[config.mk]
export PLATFORM = asap7
export DESIGN_NAME = branch_outcome_scoreboard
export DESIGN_NICKNAME = d
export VERILOG_FILES = /design/src/rtl/branch_outcome_scoreboard.sv
export SDC_FILE = /design/constraint.sdc
export NUM_CORES = 1
export LEC_CHECK = 0
export BUFFER_PORTS_ARGS = -buffer_cell BUFx2_ASAP7_75t_R
export CORE_ASPECT_RATIO = 0.7
export CORE_MARGIN = 1
export CORE_UTILIZATION = 40
export CORNER = TC
export CTS_CLUSTER_DIAMETER = 10
export DETAILED_ROUTE_END_ITERATION = 7
export SETUP_SLACK_MARGIN = 20.0
export SYNTH_ARGS = -nofsm -noshare
export SYNTH_HDL_FRONTEND = slang
export SYNTH_SLANG_ARGS = --single-unit
[constraint.sdc]
# times in ps, capacitances in fF
create_clock -name clk -period 582 [get_ports clk]
set_input_delay 29.1 -clock clk [delete_from_list [all_inputs] [get_ports clk]]
set_output_delay 29.1 -clock clk [all_outputs]
set_load 0.5 [all_outputs]
[src/rtl/branch_outcome_scoreboard.sv]
// In-order scoreboard pairing issued branch predictions with resolved outcomes.
// Produces registered hit/mispredict pulses, occupancy status and saturating accuracy counters.
module branch_outcome_scoreboard #(
   parameter int DEPTH = 4,
   parameter int CNT_W = 16
) (
   input  logic                         clk,
   input  logic                         rst,
   input  logic                         pred_valid,
   input  logic                         pred_bit,
   input  logic                         resolve_valid,
   input  logic                         resolve_taken,
   input  logic                         flush,
   output logic                         hit,
   output logic                         mispredict,
   output logic [$clog2(DEPTH+1)-1:0]   outstanding,
   output logic                         full,
   output logic                         empty,
   output logic [CNT_W-1:0]             total_count,
   output logic [CNT_W-1:0]             miss_count,
   output logic                         overflow,
   output logic                         underflow
);

   localparam int PTR_W = $clog2(DEPTH);
   localparam int OCC_W = $clog2(DEPTH + 1);
   localparam logic [OCC_W-1:0] OCC_FULL = OCC_W'(DEPTH);
   localparam logic [CNT_W-1:0] CNT_MAX  = {CNT_W{1'b1}};

   logic [DEPTH-1:0] pred_mem_r;
   logic [PTR_W-1:0] wr_ptr_r;
   logic [PTR_W-1:0] rd_ptr_r;
   logic             push_s;
   logic             pop_s;
   logic             miss_s;
   logic             ovf_set_s;
   logic             unf_set_s;
   logic [OCC_W-1:0] occ_next_s;

   // Accept/score decisions from start-of-cycle state; a full queue still takes a push when popping.
   always_comb begin
      push_s     = 1'b0;
      pop_s      = 1'b0;
      miss_s     = 1'b0;
      ovf_set_s  = 1'b0;
      unf_set_s  = 1'b0;
      occ_next_s = outstanding;
      if (flush) begin
         occ_next_s = '0;
      end else begin
         pop_s     = resolve_valid & ~empty;
         push_s    = pred_valid & (~full | pop_s);
         miss_s    = pop_s & (pred_mem_r[rd_ptr_r] != resolve_taken);
         ovf_set_s = pred_valid & full & ~pop_s;
         unf_set_s = resolve_valid & empty;
         case ({push_s, pop_s})
            2'b10:   occ_next_s = outstanding + OCC_W'(1);
            2'b01:   occ_next_s = outstanding - OCC_W'(1);
            default: occ_next_s = outstanding;
         endcase
      end
   end

   // Prediction storage and circular pointers.
   always_ff @(posedge clk) begin
      if (rst) begin
         pred_mem_r <= '0;
         wr_ptr_r   <= '0;
         rd_ptr_r   <= '0;
      end else if (flush) begin
         wr_ptr_r   <= '0;
         rd_ptr_r   <= '0;
      end else begin
         if (push_s) begin
            pred_mem_r[wr_ptr_r] <= pred_bit;
            wr_ptr_r             <= wr_ptr_r + PTR_W'(1);
         end
         if (pop_s) begin
            rd_ptr_r <= rd_ptr_r + PTR_W'(1);
         end
      end
   end

   // Occupancy status and score pulses.
   always_ff @(posedge clk) begin
      if (rst) begin
         outstanding <= '0;
         full        <= 1'b0;
         empty       <= 1'b1;
         hit         <= 1'b0;
         mispredict  <= 1'b0;
      end else begin
         outstanding <= occ_next_s;
         full        <= (occ_next_s == OCC_FULL);
         empty       <= (occ_next_s == '0);
         hit         <= pop_s & ~miss_s;
         mispredict  <= miss_s;
      end
   end

   // Saturating counters and sticky error flags survive flush.
   always_ff @(posedge clk) begin
      if (rst) begin
         total_count <= '0;
         miss_count  <= '0;
         overflow    <= 1'b0;
         underflow   <= 1'b0;
      end else begin
         if (pop_s && (total_count != CNT_MAX)) begin
            total_count <= total_count + CNT_W'(1);
         end
         if (miss_s && (miss_count != CNT_MAX)) begin
            miss_count <= miss_count + CNT_W'(1);
         end
         if (ovf_set_s) begin
            overflow <= 1'b1;
         end
         if (unf_set_s) begin
            underflow <= 1'b1;
         end
      end
   end

endmodule

# Word-level counts from Yosys, hierarchy flattened
# Cells that the tools add are included.
word_totals:
  reg_bits: 49
  in_bits: 7
  out_inout_bits: 41
  wordCells: 58
op_classes:
  add_sub_neg: 6
  n_lt_le_gt_ge: 3
  eq_ne: 6
  mux: 12
  n_bitwise: 13
  n_reduce_logical: 6
ops:
  columns: ["cell", "n"]
  rows:
  - ["$add A16 B1 Y16 const B", 2]
  - ["$ne A16 B16 Y1 const B", 2]
  - ["$and A1 B1 Y1", 7]
  - ["$mux W1", 7]
  - ["$lt A2 B3 Y1 const B", 2]
  - ["$pmux W3 S2", 1]
  - ["$not A1 Y1", 5]
  - ["$add A2 B1 Y2 const B", 2]
  - ["$bwmux W4", 1]
  - ["$add A3 B1 Y3 const B", 1]
  - ["$eq A3 B3 Y1 const B", 1]
  - ["$logic_and A1 B1 Y1", 3]
  - ["$logic_not A3 Y1", 1]
  - ["$mux W3", 1]
  - ["$sub A3 B1 Y3 const B", 1]
  - ["$bmux W1 S2", 1]
  - ["$demux W1 S2", 1]
  - ["$eq A2 B1 Y1 const B", 1]
  - ["$eq A2 B2 Y1 const B", 1]
  - ["$ge A2 B1 Y1 const B", 1]
  - ["$reduce_and A2 Y1", 1]
  - ["$reduce_or A2 Y1", 1]
  - ["$ne A1 B1 Y1", 1]
  - ["$or A1 B1 Y1", 1]

# Longest topological paths before layout
# Gate-level depths: netlist (run 1).
depth:
  depth_word: 8
  mapped_depth: 9
  depth_no_buf: 9

# Least setup slack after synthesis (run 1)
# OpenSTA, ideal clock, no wires.
synth_timing:
  path_type: "register to register"
  startpoint: "reg total_count[0]"
  endpoint: "reg total_count[13]"
  setup_ps: 20.2
  arrival_time_ps: 315.1
  required_ps: 561.8
  slack_ps: 246.8
  path_stages_with_launch: 8
  path_buffers: 1
  period_less_slack_ps: 335.2
  path_cell_list: "DFFHQNx1 -> BUFx4f -> OR5x1 -> OR5x1 -> OR4x1 -> OR3x1 -> OAI21x1 -> AND3x2"
synth_via:
  elab_chain_len: 2
  word_cells_on_any_way: 3
  cone_classes: "add/sub (1); eq/ne (1); reduce/logical (1)"
synth_lines:
  columns: ["item", "line", "text"]
  rows:
  - ["start, declared", "19", "output logic [CNT_W-1:0] total_count,"]
  - ["start signal, assigned", "110", "total_count <= total_count + CNT_W'(1);"]
  - ["branches (longest 2 deep; another with $add A16 B1 Y16)", null, null]
# Parallel ways; which one is timed is not known.
# A chain may end at the register's enable or synchronous reset.

# Final worst setup path (run 1)
layout_timing:
  startpoint: "reg miss_count[0]"
  endpoint: "reg miss_count[0]"
layout_via:
  elab_chain_len: 2
  word_cells_on_any_way: 3
  cone_classes: "add/sub (1); eq/ne (1); reduce/logical (1)"
layout_lines:
  columns: ["item", "line", "text"]
  rows:
  - ["start, declared", "20", "output logic [CNT_W-1:0] miss_count,"]
  - ["start signal, assigned", "113", "miss_count <= miss_count + CNT_W'(1);"]
  - ["branches (longest 2 deep; another with $add A16 B1 Y16)", null, null]
# Parallel ways; which one is timed is not known.

==> run_results.csv, run 1 <==
group,metric,value,unit
layout,drive_gt1_share,33.8,%
timing,fmaxAchievable,2.68,GHz
drt,post_drt_via_cell_ratio,6.41,
layout,syn2layout_area_growth,15.7,%
place,dp.cells,381,
timing,clock_skew,3.79,ps
global_routing,grt_use_m4,2.80,%
critical_path,path_cells,"OR5x1 -> OR5x2 -> NOR2x2 -> OR4x2 -> XNOR2x2 -> NOR2x1",
drt,drtIter0Drc,31,
critical_path,timing.critical_path.to,"miss_count[0]",
logic_synthesis,avgSynthCellArea,0.125,um2
global_routing,grt_max_degree,31,
critical_path,end_kind,"flip-flop",
clocking,cts_tree,"done",
floorplanning,core-area,87.9,um2
critical_path,crit_start,"miss_count[0]",
critical_path,worstReg2RegStart,"miss_count[0]",
logic_synthesis,synth-xor-area-share,4.53,%
critical_path,r2r-end,"miss_count[0]",
drt,drc,0,
layout,fin_area,41.4,um2
flow_run,drv_cap,0,
clocking,postCtsResizedCells,0,
layout,fin_cells,392,
clocking,ctsLongestPathBuffers,2,
min_path,hold_depth,2,
critical_path,crit_arrival,422,ps
clocking,cts_hold_buf,2,
timing,timing.final.ws_setup,209,ps
global_routing,grt_pass1_vias,2278,
clocking,clock_sinks,49,
critical_path,cp.depth,6,
logic_synthesis,synth_flop_cell,"DFFHQNx1",
global_routing,grtUsageTotal,5.77,%
drt,ant_nets,0,
drt,wl_per_cell,1.54,um
place,place_congestion,0.543,
logic_synthesis,synth_comb_area_leader,"simple AND/OR/NAND/NOR gates",
place,port-buffer-count,47,
logic_synthesis,ys_async_sr_fraction,0,%
layout,finalNetCount,341,
logic_synthesis,ys_types,31,
floorplanning,rows,29,
logic_synthesis,synthSimpleGateAreaFrac,28.2,%
layout,layout_commonest_cell,"INVx1",
critical_path,cp_slowest_cell,"OR5x1",
timing,drv_slew,0,
place,dp_hpwl,456,um
critical_path,cp.buffers_inverters,0,
logic_synthesis,syn_inst,285,
timing,rsz0062_at_grt,"no",
run_status,status,"finished, final reports clean",
min_path,hold_path_class,"input pin to flip-flop",
clocking,ctsRootBufferMaster,"BUFx4",
floorplanning,start_util,40.7,%
global_routing,grt_pass1_wl,989,um
logic_synthesis,netlist_area,35.8,um2
place,dpl-instance-area,40.0,um2
clocking,cts_setup_buffers,0,
floorplanning,dieArea,132,um2
timing,setup_violations,0,
global_routing,grt_util_m3,9.66,%
place,place_ws,211,ps
timing,finalHoldViolCount,0,
drt,vias,2512,
critical_path,rr_worst_depth,6,
global_routing,grt-busiest-layer,"M2",
clocking,htreeDepth,2,
power,power.density,4550,nW/um2
drt,firstDrtPassIters,2,
power,total_power,189,uW
critical_path,crit_family,"simple AND/OR/NAND/NOR gates",
global_routing,grt_overflow,0,
logic_synthesis,synth_fa_ha_area_share,0.571,%
timing,final.setup.tns,0,ps
logic_synthesis,seq_area_frac_synth,40.0,%
critical_path,ff2ff_setup_slack,209,ps
power,leakage,38.9,nW
logic_synthesis,syn_nets,293,
clocking,clk_pin_slew,27,ps
timing,slew_headroom,36.2,%
logic_synthesis,synth_compound_area_share,17.7,%
timing,period_share,64.2,%
critical_path,worstSetupPathType,"flip-flop to flip-flop",
layout,layout_common_cells,"INVx1 (55), BUFx2 (50), DFFHQNx1 (49)",
logic_synthesis,ys_warn_count,1,
timing,final.min_clock_period,373,ps
timing,tightest_slew,204,ps
critical_path,crit_required,630,ps
critical_path,path_max_fanout,14,
floorplanning,dieHeight,9.91,um
layout,diodes,0,
global_routing,m2_usage,13.9,%
logic_synthesis,ys_seq_elements,49,
clocking,cts_buffers,5,
power,ir_worst_vdd,0.00182,V
drt,drt-total-wl,603,um
clocking,clock_latency,58,ps
floorplanning,io_pins,48,
floorplanning,die_x,13.3,um
critical_path,max_stage_delay,80,ps
critical_path,critPathLaunchType,"flip-flop",
-- state kept, by name, summed over array words and instances, names as in the netlist, 2 cells and up --
signal       count
rd_ptr_r         2
pred_mem_r       4
miss_count      16
total_count     16
wr_ptr_r         2
outstanding      3
-- power breakdown --
group | total [mW] | switching (mW) | internal (mW) | leakage [nW]
Combinational | 0.0167 | 0.00919 | 0.00746 | 26.6
Sequential | 0.103 | 0.00150 | 0.101 | 10.7
Clock | 0.0693 | 0.0327 | 0.0365 | 1.53
Total | 0.189 | 0.0434 | 0.145 | 38.9
-- routing by layer --
layer	up-vias	wire [um]	part of all wire, %
M7	-	0	0
M6	0	0	0
M5	0	22	3.6
M4	32	46	7.6
M3	108	254	42
M2	1329	280	46
M1	1043	-	-
-- Yosys cell counts (2+ instances only) --
| cell type | number | area share [%] |
|---|---|---|
| OR5x1 | 5 | 1.6 |
| BUFx6f | 2 | 0.82 |
| NOR3x1 | 4 | 1.8 |
| OR3x1 | 18 | 4.4 |
| XNOR2x2 | 9 | 4.0 |
| AOI21x1 | 6 | 2.0 |
| OA21x2 | 9 | 2.6 |
| OAI21x1 | 18 | 5.9 |
| AND2x2 | 9 | 2.2 |
| OR4x2 | 2 | 0.65 |
| AND4x1 | 4 | 1.1 |
| AO21x1 | 8 | 2.0 |
| DFFHQNx1 | 49 | 40 |
| OR4x1 | 5 | 1.4 |
| OR5x2 | 2 | 0.73 |
| BUFx2 | 6 | 1.2 |
| INVx1 | 55 | 6.7 |
| AND3x1 | 21 | 5.1 |
| NOR2x1 | 9 | 2.2 |
| OR2x2 | 7 | 1.7 |
| OA211x2 | 13 | 4.2 |
| NAND2x1 | 15 | 3.7 |
-- worst min-delay path by stage --
stage	from	to	slack, ps
after floorplan	resolve_valid	hit	32
after global placement	total_count[2]	total_count[2]	56
after detailed placement	total_count[2]	total_count[2]	56
after CTS	rst	miss_count[9]	1
after global routing	pred_bit	pred_mem_r[0]	1
final	pred_bit	pred_mem_r[3]	4
-- area by class of cell --
| cell class | instances | area (um2) |
|---|---|---|
| clock buffers | 7 | 1.06 |
| well taps | 58 | 1.69 |
| inverters | 55 | 2.41 |
| clock inverters | 1 | 0.0729 |
| flip-flops and latches | 49 | 14.3 |
| repair buffers | 50 | 3.65 |
| multi-input cells | 172 | 18.2 |
| fillers | 462 | 46.6 |
-- kinds of logic (layout without fill, tap and decap cells) --
family	Yosys count	in the layout
xor+xnor	10	10
compound gates	56	56
buf+inv	64	113
flops	49	49
fa+ha+maj	1	1
simple gates	105	105
-- through the flow --
step | hold slack, ps | utilization [%]
2_1_floorplan | 31.9 | -
5_1_grt | 1.12 | 47.1
6_report | 4.50 | 47.1
3_5_place_dp | 56.1 | 45.5
4_1_cts | 1.00 | 47.0
3_3_place_gp | 56.4 | 45.5
Note: power is estimated with default switching activity, not from simulation.
==> inputs of run 2 (changes only) <==
- ABC_AREA: unset -> 1
- clock period: 582 -> 350 ps (I/O delays scaled with it)
==> run_results.csv, run 2 <==
group,metric,value,unit
floorplanning,die_x,14.6,um
layout,finalNetCount,433,
critical_path,critPathLaunchType,"flip-flop",
floorplanning,dieHeight,10.8,um
drt,firstDrtPassIters,3,
flow_run,drv_cap,0,
clocking,ctsLongestPathBuffers,2,
place,dp_hpwl,582,um
drt,drc,0,
logic_synthesis,ys_seq_elements,49,
logic_synthesis,avgSynthCellArea,0.120,um2
logic_synthesis,yosysTopAreaCell,"DFFHQNx1",
critical_path,ff2ff_setup_slack,37,ps
critical_path,crit_arrival,367,ps
timing,final.setup.tns,0,ps
min_path,hold_path_class,"input pin to flip-flop",
logic_synthesis,synth_flop_cell,"DFFHQNx1",
layout,layout_common_cells,"INVx1 (64), NAND2x1 (58), BUFx2 (56)",
clocking,postCtsResizedCells,0,
critical_path,crit_required,403,ps
timing,finalHoldViolCount,0,
logic_synthesis,seq_area_frac_synth,32.2,%
power,power.density,5660,nW/um2
critical_path,crit_family,"compound AO/OA/AOI/OAI gates",
layout,top_regs,"miss_count (16), total_count (16), pred_mem_r (4)",
logic_synthesis,synthMostInstantiatedCell,"INVx1",
critical_path,path_max_fanout,12,
clocking,clock_latency,58,ps
drt,drt-total-wl,734,um
place,dp.cells,476,
logic_synthesis,ys_warn_count,1,
logic_synthesis,synth_top_area_share,32.2,%
timing,period_share,89.5,%
timing,slew_headroom,57.6,%
clocking,clk_pin_slew,26,ps
layout,diodes,0,
logic_synthesis,netlist_top_cells_count,"INVx1 (64), NAND2x1 (58), DFFHQNx1 (49), NOR2x1 (44), AOI21x1 (39)",
floorplanning,core-area,108,um2
drt,dr_wl_m3,310,um
global_routing,grtUsageTotal,6.05,%
power,leakage,45.4,nW
run_status,status,"finished, final reports clean",
layout,nFillCells,588,
timing,final.min_clock_period,313,ps
timing,fmaxAchievable,3.19,GHz
critical_path,path_cells,"INVx4 -> NOR2x1 -> NOR2x1 -> OAI21x1 -> AOI21x1 -> OAI21x1 -> NAND2x1 -> AOI21x1",
drt,ant_nets,0,
logic_synthesis,netlist_area,44.3,um2
critical_path,max_stage_delay,90,ps
floorplanning,rows,32,
logic_synthesis,syn_nets,378,
drt,vias,2981,
critical_path,worstSetupPathType,"flip-flop to flip-flop",
global_routing,grt_pass1_vias,2818,
logic_synthesis,syn_inst,370,
layout,fin_cells,490,
layout,fin_area,50.1,um2
place,port-buffer-count,47,
place,place_ws,42.2,ps
timing,clock_skew,3.72,ps
timing,rsz0062_at_grt,"no",
timing,tightest_slew,136,ps
clocking,cts_buffers,5,
place,place_congestion,0.544,
critical_path,cp.buffers_inverters,1,
critical_path,end_kind,"flip-flop",
drt,routed.top_layer,"M5",
layout,layout_commonest_cell,"INVx1",
global_routing,grt_max_degree,22,
clocking,cts_tree,"done",
floorplanning,dieArea,158,um2
logic_synthesis,ys_types,30,
drt,wl_m2,342,um
floorplanning,io_pins,48,
power,ir_worst_vdd,0.00182,V
timing,timing.final.ws_setup,36.7,ps
drt,wl_per_cell,1.50,um
drt,post_drt_via_cell_ratio,6.08,
clocking,htreeDepth,2,
place,dpl-instance-area,48.9,um2
layout,finish.utilization,46.3,%
timing,setup_violations,0,
global_routing,grt_pass1_wl,1.23,mm
drt,drtIter0Drc,88,
layout,syn2layout_area_growth,13.0,%
floorplanning,start_util,41.0,%
clocking,clock_sinks,49,
global_routing,grt_overflow,0,
layout,drive_gt1_share,27.5,%
drt,m4_length,53,um
critical_path,cp_slowest_cell,"DFFHQNx1",
clocking,ctsRootBufferMaster,"BUFx4",
timing,drv_slew,0,
logic_synthesis,ys_async_sr_fraction,0,%
logic_synthesis,ys_top_cells_by_area,"DFFHQNx1 (32%), NAND2x1 (11%), AOI21x1 (10%), NOR2x1 (8.7%), OAI21x1 (7.1%)",
## run 2: cell types whose count changed after synthesis, moves of 11 or more
cell     change
AOI21x1     +33
NAND2x1     +43
OR3x1       -13
NOR2x1      +35
OA211x2     -11
XOR2x2      +19
## run 2: kinds of logic (layout without fill, tap and decap cells)
kind of cell | Yosys count | in the layout | share of synthesized area [%]
compound gates | 74 | 74 | 19.2
xor+xnor | 19 | 19 | 6.87
fa+ha+maj | 1 | 1 | 0.460
buf+inv | 81 | 137 | 9.96
flops | 49 | 49 | 32.2
simple gates | 146 | 146 | 31.2
## run 2: final timing paths
path,startpoint,endpoint,cells after the start
min,pred_bit,pred_mem_r[0],4
max,rd_ptr_r[0],miss_count[7],8
max reg2reg,rd_ptr_r[0],miss_count[7],8
min reg2reg,miss_count[9],miss_count[9],1
## run 2: final cells by class
type / count / area, um2 / area share [%]
well taps: 64 / 1.87 / 3.73
multi-input cells: 240 / 25.6 / 51.2
clock buffers: 8 / 0.729 / 1.46
repair buffers: 59 / 4.39 / 8.76
flip-flops and latches: 49 / 14.3 / 28.5
inverters: 70 / 3.19 / 6.37
## run 2: power by group
group	switching (mW)	internal [mW]
sequential	0.00172	0.167
combinational	0.0184	0.0109
clock	0.0507	0.0344
## run 2: repair_timing
action	CTS	global route
setup buffers	0	0
endpoints found under the hold margin	17	0
hold buffers	6	0
## run 2: routing by layer
metal,track usage (%),up-vias
M7,0,-
M6,0,0
M5,1.73,0
M4,2.52,30
M3,10.7,112
M2,14.7,1599
M1,-,1240
## run 2: per-stage QoR
step	hold WS, ps	power (mW)
detailed placement	46.1	0.205
finish	3.60	0.284
floorplan	23.7	0.200
CTS	0.177	0.287
global route	1.17	0.293
global placement	45.5	0.205
## run 2: tightest hold or removal path, delay by kind of cell
kind	cells	cell delay (ps)
buffers and inverters	3	48
AOI/OAI and AO/OA	1	12
==> inputs of run 3 (changes only) <==
==> constraint.sdc (replaced) <==
# times in ps, capacitances in fF
create_clock -name clk -period 350 [get_ports clk]
set_input_delay 35 -clock clk [delete_from_list [all_inputs] [get_ports clk]]
set_output_delay 35 -clock clk [all_outputs]
set_load 0.5 [all_outputs]
==> run_results.csv, run 3 (synthesis gave the netlist of run 2 again) <==
group,metric,value,unit
critical_path,path_max_fanout,12,
layout,top_regs,"miss_count (16), total_count (16), pred_mem_r (4)",
clocking,clock_latency,58,ps
layout,finalNetCount,428,
min_path,whs_endpoint,"underflow",
critical_path,max_stage_delay,90,ps
critical_path,path_cells,"INVx4 -> NOR2x1 -> NOR2x1 -> OAI21x1 -> AOI21x1 -> OAI21x1 -> NAND2x1 -> AOI21x1",
timing,final.setup.tns,0,ps
power,switching_power,71.0,uW
floorplanning,rows,32,
timing,final.min_clock_period,313,ps
clocking,cts_buffers,5,
critical_path,crit_arrival,366,ps
drt,wl_per_cell,1.51,um
power,power.density,5690,nW/um2
timing,clock_skew,3.50,ps
layout,syn2layout_area_growth,12.2,%
global_routing,grt_pass1_vias,2783,
clocking,htreeDepth,2,
drt,vias,2954,
drt,drt-total-wl,732,um
global_routing,grt_max_degree,22,
critical_path,critPathLaunchType,"flip-flop",
power,leakage,45.1,nW
floorplanning,dieArea,158,um2
place,port-buffer-count,47,
critical_path,crit_start,"rd_ptr_r[0]",
power,seqPwrFrac,59.7,%
critical_path,end_kind,"flip-flop",
clocking,ctsLongestPathBuffers,2,
clocking,ctsRootBufferMaster,"BUFx4",
clocking,cts_setup_buffers,0,
floorplanning,io_pins,48,
timing,hold_slack,2.26,ps
clocking,cts_tree,"done",
layout,drive_gt1_share,26.6,%
clocking,cts_hold_buf,1,
drt,drc,0,
drt,firstDrtPassIters,2,
layout,layout_common_cells,"INVx1 (64), NAND2x1 (58), BUFx2 (51)",
drt,drtIter0Drc,68,
place,dp.cells,476,
timing,fmaxAchievable,3.19,GHz
timing,finalHoldViolCount,0,
layout,fin_cells,485,
clocking,postCtsResizedCells,0,
global_routing,grtUsageTotal,6.03,%
power,p_int,212,uW
floorplanning,start_util,41.0,%
power,swShare,25.1,%
floorplanning,die_x,14.6,um
timing,period_share,89.4,%
min_path,hold_path_class,"input pin to flip-flop",
floorplanning,core-area,108,um2
drt,ant_nets,0,
layout,diodes,0,
critical_path,ff2ff_setup_slack,37,ps
global_routing,grt_overflow,0,
critical_path,rr_worst_depth,8,
clocking,clk_pin_slew,27,ps
power,pwr-share-clk,30.3,%
layout,layout_commonest_cell,"INVx1",
layout,multiInputGateArea,25.6,um2
floorplanning,dieHeight,10.8,um
timing,tightest_slew,135,ps
critical_path,worstSetupPathType,"flip-flop to flip-flop",
power,total_power,283,uW
clocking,clock_sinks,49,
min_path,min_from,"resolve_valid",
place,place_congestion,0.544,
power,ir_worst_vdd,0.00181,V
min_path,hold_depth,2,
critical_path,r2r-end,"miss_count[7]",
power,power_frac_comb,10.0,%
place,dp_hpwl,582,um
timing,drv_slew,0,
critical_path,worstReg2RegStart,"rd_ptr_r[0]",
timing,rsz0062_at_grt,"no",
flow_run,drv_cap,0,
layout,seq_area,14.3,um2
critical_path,crit_required,403,ps
run_status,status,"finished, final reports clean",
global_routing,grt_pass1_wl,1.22,mm
critical_path,cp_slowest_cell,"DFFHQNx1",
drt,post_drt_via_cell_ratio,6.09,
layout,finish.utilization,45.9,%
timing,slew_headroom,57.8,%
timing,setup_violations,0,
layout,nFillCells,581,
[run 3: area by class of cell]
| class | count | share of cell area, % |
|---|---|---|
| Sequential cell | 49 | 28.7 |
| Clock buffer | 8 | 1.47 |
| Timing Repair Buffer | 54 | 8.09 |
| Inverter | 70 | 6.42 |
| Tap cell | 64 | 3.75 |
| Multi-Input combinational cell | 240 | 51.5 |
[run 3: layer usage]
layer / part of all wire (%) / GRT usage, % / routed length (um)
M2: 47 / 14.7 / 346
M3: 42 / 10.6 / 306
M5: 3.8 / 1.79 / 28
M7: 0 / 0 / 0
M4: 6.8 / 2.47 / 50
M6: 0 / 0 / 0
[run 3: how the worst max path moves through the flow]
stage	to	slack, ps
floorplan	miss_count[10]	69
global placement	miss_count[6]	50
detailed placement	miss_count[5]	42
CTS	miss_count[5]	38
global route	miss_count[5]	22
finish	miss_count[7]	37
[run 3: critical path, delay by kind of cell, from the launching register on]
family,cells,cell delay (ps)
buffers and inverters,1,28
AO/OA/AOI/OAI,4,116
AND/OR/NAND/NOR,3,68
flip-flops,1,90
[run 3: power by group through the flow]
stage	registers [mW]	clock network [mW]	logic, mW
floorplan	0.176	0	0.0236
global placement	0.176	0	0.0284
detailed placement	0.176	0	0.0284
CTS	0.169	0.0887	0.0286
global route	0.169	0.0931	0.0302
finish	0.169	0.0857	0.0284
[run 3: through the flow]
step,worst slack (ps),area [um2]
after global routing,21.8,49.7
after detailed placement,42.2,48.9
final,37.0,49.7
after CTS,38.3,49.7
after global placement,50.0,48.9
after floorplan,68.8,44.3
